===== src/rtl/exec_sequencer.sv =====
// exec_sequencer: run-control sequencer for the PC stage and pipeline registers
//   i_clk, i_reset                  : clock, synchronous active-high reset
//   i_run, i_step, i_abort, i_clear : debug run-control commands
//   i_halt_fetched, i_halt_wb       : HALT seen in IF / reaching WB
//   i_load_use_hazard               : hazard unit hold request
//   o_pipe_enable, o_pc_start, o_pc_not_load : pipeline and PC controls
//   o_busy, o_done, o_error, o_state, o_cycle_count : debug status
module exec_sequencer #(
  parameter int CYCLE_W       = 32,
  parameter int DRAIN_TIMEOUT = 16
) (
  input  logic               i_clk,
  input  logic               i_reset,
  input  logic               i_run,
  input  logic               i_step,
  input  logic               i_abort,
  input  logic               i_clear,
  input  logic               i_halt_fetched,
  input  logic               i_halt_wb,
  input  logic               i_load_use_hazard,
  output logic               o_pipe_enable,
  output logic               o_pc_start,
  output logic               o_pc_not_load,
  output logic               o_busy,
  output logic               o_done,
  output logic               o_error,
  output logic [2:0]         o_state,
  output logic [CYCLE_W-1:0] o_cycle_count
);
  localparam int DW = $clog2(DRAIN_TIMEOUT + 1);
  typedef enum logic [2:0] {
    IDLE      = 3'd0,
    RUN       = 3'd1,
    STEP_WAIT = 3'd2,
    STEP_EXEC = 3'd3,
    DRAIN     = 3'd4,
    DONE      = 3'd5
  } state_t;
  state_t             state_q, state_d;
  logic               started_q, started_d;
  logic               halt_seen_q, halt_seen_d;
  logic               error_q, error_d;
  logic [CYCLE_W-1:0] cnt_q, cnt_d;
  logic [DW-1:0]      drain_q, drain_d;
  logic               en, timeout;
  always_comb begin
    en          = state_q inside {RUN, STEP_EXEC, DRAIN};
    // drain_q counts completed drain cycles, so this is the last allowed one
    timeout     = drain_q == DW'(DRAIN_TIMEOUT - 1);
    state_d     = state_q;
    halt_seen_d = halt_seen_q;
    error_d     = error_q;
    case (state_q)
      IDLE:      state_d = i_run ? RUN : i_step ? STEP_WAIT : IDLE;
      RUN:       state_d = i_halt_wb ? DONE : i_halt_fetched ? DRAIN : RUN;
      STEP_WAIT: state_d = i_run ? RUN : i_step ? STEP_EXEC : STEP_WAIT;
      STEP_EXEC: begin
        state_d     = i_halt_wb ? DONE : STEP_WAIT;
        halt_seen_d = halt_seen_q | i_halt_fetched;
      end
      DRAIN: begin
        state_d = (i_halt_wb || timeout) ? DONE : DRAIN;
        error_d = ~i_halt_wb & timeout;
      end
      DONE:      state_d = i_clear ? IDLE : DONE;
      default:   state_d = IDLE;
    endcase
    if (i_abort && state_q != IDLE) state_d = IDLE;
    if (state_d == IDLE) begin
      halt_seen_d = 1'b0;
      error_d     = 1'b0;
    end
    started_d = (state_q == IDLE) ? 1'b0 : started_q | en;
    drain_d   = (state_q == DRAIN && state_d == DRAIN) ? drain_q + DW'(1) : '0;
    // count survives in IDLE for the debugger; cleared only when a program starts
    cnt_d     = (state_q == IDLE && state_d != IDLE) ? '0 :
                (en && !(&cnt_q)) ? cnt_q + CYCLE_W'(1) : cnt_q;
  end
  always_ff @(posedge i_clk) begin
    if (i_reset) begin
      state_q     <= IDLE;
      started_q   <= 1'b0;
      halt_seen_q <= 1'b0;
      error_q     <= 1'b0;
      cnt_q       <= '0;
      drain_q     <= '0;
    end else begin
      state_q     <= state_d;
      started_q   <= started_d;
      halt_seen_q <= halt_seen_d;
      error_q     <= error_d;
      cnt_q       <= cnt_d;
      drain_q     <= drain_d;
    end
  end
  assign o_pipe_enable = en;
  assign o_pc_start    = en & ~started_q;
  assign o_pc_not_load = en & i_load_use_hazard;
  assign o_busy        = !(state_q inside {IDLE, DONE});
  assign o_done        = state_q == DONE;
  assign o_error       = error_q;
  assign o_state       = state_q;
  assign o_cycle_count = cnt_q;
endmodule

===== config.mk =====
export PLATFORM = asap7
export DESIGN_NAME = exec_sequencer
export DESIGN_NICKNAME = d
export VERILOG_FILES = /design/src/rtl/exec_sequencer.sv
export SDC_FILE = /design/constraint.sdc
export NUM_CORES = 1
export LEC_CHECK = 0
export BUFFER_PORTS_ARGS = -buffer_cell BUFx4_ASAP7_75t_R
export CAP_MARGIN = 30
export CORE_UTILIZATION = 45
export CORNER = BC
export DETAILED_ROUTE_END_ITERATION = 12
export HOLD_SLACK_MARGIN = 10.0
export PLACE_DENSITY = 0.82
export SYNTH_ARGS = -nofsm -noshare
export SYNTH_HDL_FRONTEND = slang
export SYNTH_SLANG_ARGS = --single-unit

===== constraint.sdc =====
# times in ps, capacitances in fF
create_clock -name i_clk -period 260 [get_ports i_clk]
set_input_delay 13 -clock i_clk [delete_from_list [all_inputs] [get_ports i_clk]]
set_output_delay 13 -clock i_clk [all_outputs]
set_load 5 [all_outputs]

==> impl_metrics.csv <==
group,metric,value,unit
critical_path,worstReg2RegStart,"o_cycle_count[4]$_SDFFE_PP0P_",
critical_path,slowest_stage,"DFFHQNx1",
critical_path,cp-endpoint,"o_cycle_count[16]$_SDFFE_PP0P_",
sta,fin_tns_setup,0,ps
clocking,cts_made_buffers,5,
sta,maxSlewViolCount,0,
logic_synthesis,synth_flop_cell,"DFFHQNx1",
placement,gp_congestion,0.545,
placement,port_buffers,49,
floorplanning,row_count,30,
global_routing,grt_first_pass_wirelength,974,µm
final_layout,diodes,0,
global_routing,globalRoute.totalOverflow,0,
clocking,cts_htree_levels,2,
logic_synthesis,synthTopCellsByArea,"DFFHQNx1 (39%), AND3x1 (6.1%), INVx1 (6.1%)",
floorplanning,pin_count,50,
global_routing,grt_pass1_vias,2276,
sta,hold_viol,0,
logic_synthesis,seq_area_frac_synth,39.1,%
sta,layout_setup_ws,14.8,ps
sta,finalCritPeriodShare,94.3,%
route,num_vias,2401,
power,p_sw,167,µW
critical_path,start_kind,"flip-flop",
power,p_total,516,µW
sta,period_minus_slack,245,ps
hold_path,hp-class,"input pin to flip-flop",
route,viasPerCell,6.27,
floorplanning,core_area,67.4,µm²
power,ir_worst_vdd,0.00325,V
critical_path,startpoint,"o_cycle_count[4]$_SDFFE_PP0P_",
clocking,cts.sinks,42,
critical_path,worst_setup_path_end_kind,"flip-flop",
critical_path,cp_max_fo,12,
critical_path,reg2reg_to,"o_cycle_count[16]$_SDFFE_PP0P_",
critical_path,reg2regPathDepth,7,
power,p_seq_share,49.2,%
final_layout,drive_above_1_share,41.5,%
clocking,cts_buffer_depth,2,
sta,rsz0062_at_grt,"no",
final_layout,fin_cells,383,
logic_synthesis,yosysTopAreaCell,"DFFHQNx1",
global_routing,grt_max_degree,33,
critical_path,r2r_setup_slack,15,ps
critical_path,arrival,280,ps
power,power_frac_comb,27.3,%
sta,finClkSkew,3.51,ps
clocking,post_cts_resized,0,
floorplanning,die_x,10.3,µm
route,wl_m4,40,µm
clocking,clk_pin_slew,28,ps
route,drcViolationCount,0,
logic_synthesis,synth_nets,263,
clocking,clk_latency,40,ps
route,drt-total-wl,578,µm
route,first_pass_iters,3,
route,m3_length,274,µm
logic_synthesis,async_reset_ff_share,0,%
run_status,outcome,"finished clean",
power,p_leak,27.1,nW
clocking,tritoncts,"built",
sta,fmax,4080,MHz
route,initialDrtViolationCount,70,
floorplanning,initial_utilization,46.6,%
power,p_int,349,µW
final_layout,nFillCells,364,
logic_synthesis,syn_area_per_cell,0.123,µm²
logic_synthesis,synth-seq-cells,42,
logic_synthesis,synth_cells,254,
placement,placed_area,38.8,µm²
logic_synthesis,ys_types,31,
route,wire_per_inst,1.51,µm
global_routing,grt_usage,6.79,%
flow_run,maxCapViolCount,0,
critical_path,path_cells,"OR5x1 -> OR4x1 -> BUFx3 -> NOR3x1 -> OR5x1 -> XNOR2x2 -> AND2x2",
sta,setup_viol,0,
logic_synthesis,syn_area,31.4,µm²
clocking,cts_root_buf,"BUFx2",
floorplanning,die-area,107,µm²
placement,place_ws,14.9,ps
critical_path,max_stage_delay,47,ps
floorplanning,dieHeight,10.3,µm
sta,tightest_slew,62.1,ps
placement,post-place-cells,369,
power,p_per_area,13000,nW/µm²
power,swShare,32.4,%
route,drtAntennaViolNets,0,
logic_synthesis,ys_warn_count,1,
critical_path,crit_path_frequent_cell,"OR5x1",
sta,slew_headroom,80.6,%
power,clkPwrFrac,23.4,%
placement,dp_hpwl,449,µm
final_layout,nets,331,
final_layout,syn_to_final_growth,27.0,%
critical_path,critPathRequiredTime,295,ps
final_layout,finalInstanceArea,39.8,µm²
critical_path,path_class,"flip-flop to flip-flop",
logic_synthesis,synth_top_area_share,39.1,%
route,wl_m2,244,µm
## cells by family (layout without fill, tap and decap cells)
| kind of cell | after synthesis | after routing | synth area share, % |
|---|---|---|---|
| compound gates | 42 | 42 | 15.1 |
| buf+inv | 55 | 124 | 8.93 |
| simple gates | 104 | 104 | 31.2 |
| xor+xnor | 11 | 11 | 5.67 |
| flops | 42 | 42 | 39.1 |
## worst min-delay path by stage
stage	from	endpoint	cells after the start
final	i_halt_wb	o_error$_SDFFE_PP0P_	5
after detailed placement	i_reset	started_q$_SDFF_PP0_	2
after floorplan	i_reset	started_q$_SDFF_PP0_	1
after global placement	i_reset	started_q$_SDFF_PP0_	2
after CTS	i_halt_wb	o_error$_SDFFE_PP0P_	5
after global routing	i_halt_wb	o_error$_SDFFE_PP0P_	5
## what timing repair did
action	CTS	global route
setup endpoints to repair	0	0
setup buffers	0	0
hold endpoints to repair	5	0
hold buffers	6	0
## Yosys cell counts, drive strengths merged (5+ instances only)
| master | number |
|---|---|
| AND2 | 22 |
| AND3 | 23 |
| AO21 | 8 |
| BUF | 10 |
| DFFHQN | 42 |
| INV | 45 |
| NAND2 | 9 |
| OA211 | 9 |
| OAI21 | 13 |
| OR2 | 5 |
| OR3 | 22 |
| OR4 | 13 |
| XNOR2 | 10 |
## critical path, delay by kind of cell, from the launching register on
| kind | cells | cell delay [ps] |
|---|---|---|
| DFF | 1 | 47 |
| and+or+nand+nor | 5 | 149 |
| buffers and inverters | 1 | 19 |
| xor gates and xnor gates | 1 | 23 |
## registers in the layout (all words and copies together), names as in the netlist
signal	count
o_state	3
drain_q	5
o_cycle_count	32
o_error	1
started_q	1
## metal layers
layer	vias up	GRT usage (%)	part of all wire (%)
M7	-	0	0
M6	0	0	0
M5	0	2.28	3.1
M4	24	2.34	6.9
M3	103	13.5	47
M2	1291	15.0	42
M1	983	-	-
## cell type report
cell class              instances  area, µm²  share of cell area, %
clock buffers                   6      0.481                   1.21
clock inverters                 2      0.146                  0.366
inverters                      45       1.98                   4.98
multi-input cells             157       16.3                   41.0
flip-flops and latches         42       12.2                   30.8
well taps                      60       1.75                   4.39
repair buffers                 71       6.90                   17.3
## power groups by stage
stage                     clock, mW  combinational (mW)  sequential, mW
after floorplan                   0               0.103           0.264
after global placement            0               0.138           0.264
after detailed placement          0               0.139           0.264
after CTS                     0.122               0.141           0.254
after global routing          0.129               0.146           0.255
final                         0.121               0.141           0.254
## cells in the final DEF, fill, tap and decap left out, types with 2 or more instances in the layout
cell and instances:
AND2x2 21, OR5x1 4, NOR2x1 3, INVx3 2, OR2x2 5, AO21x1 8
OA21x2 4, XNOR2x2 9, INVx1 44, BUFx2 11, BUFx3 15, DFFHQNx1 42
NAND2x1 9, OAI21x1 13, AOI21x1 4, NOR3x1 3, OR3x4 2, AND3x1 22
OR3x1 19, OA211x2 9, BUFx4 49, OR4x1 13
## per-stage QoR
step | hold slack (ps) | utilization [%]
after floorplan | 7.73 | -
after global placement | 26.9 | 57.5
after detailed placement | 27.6 | 57.5
after CTS | 16.3 | 59.1
after global routing | 18.0 | 59.1
final | 19.0 | 59.1
(Power assumes the default switching activity.)
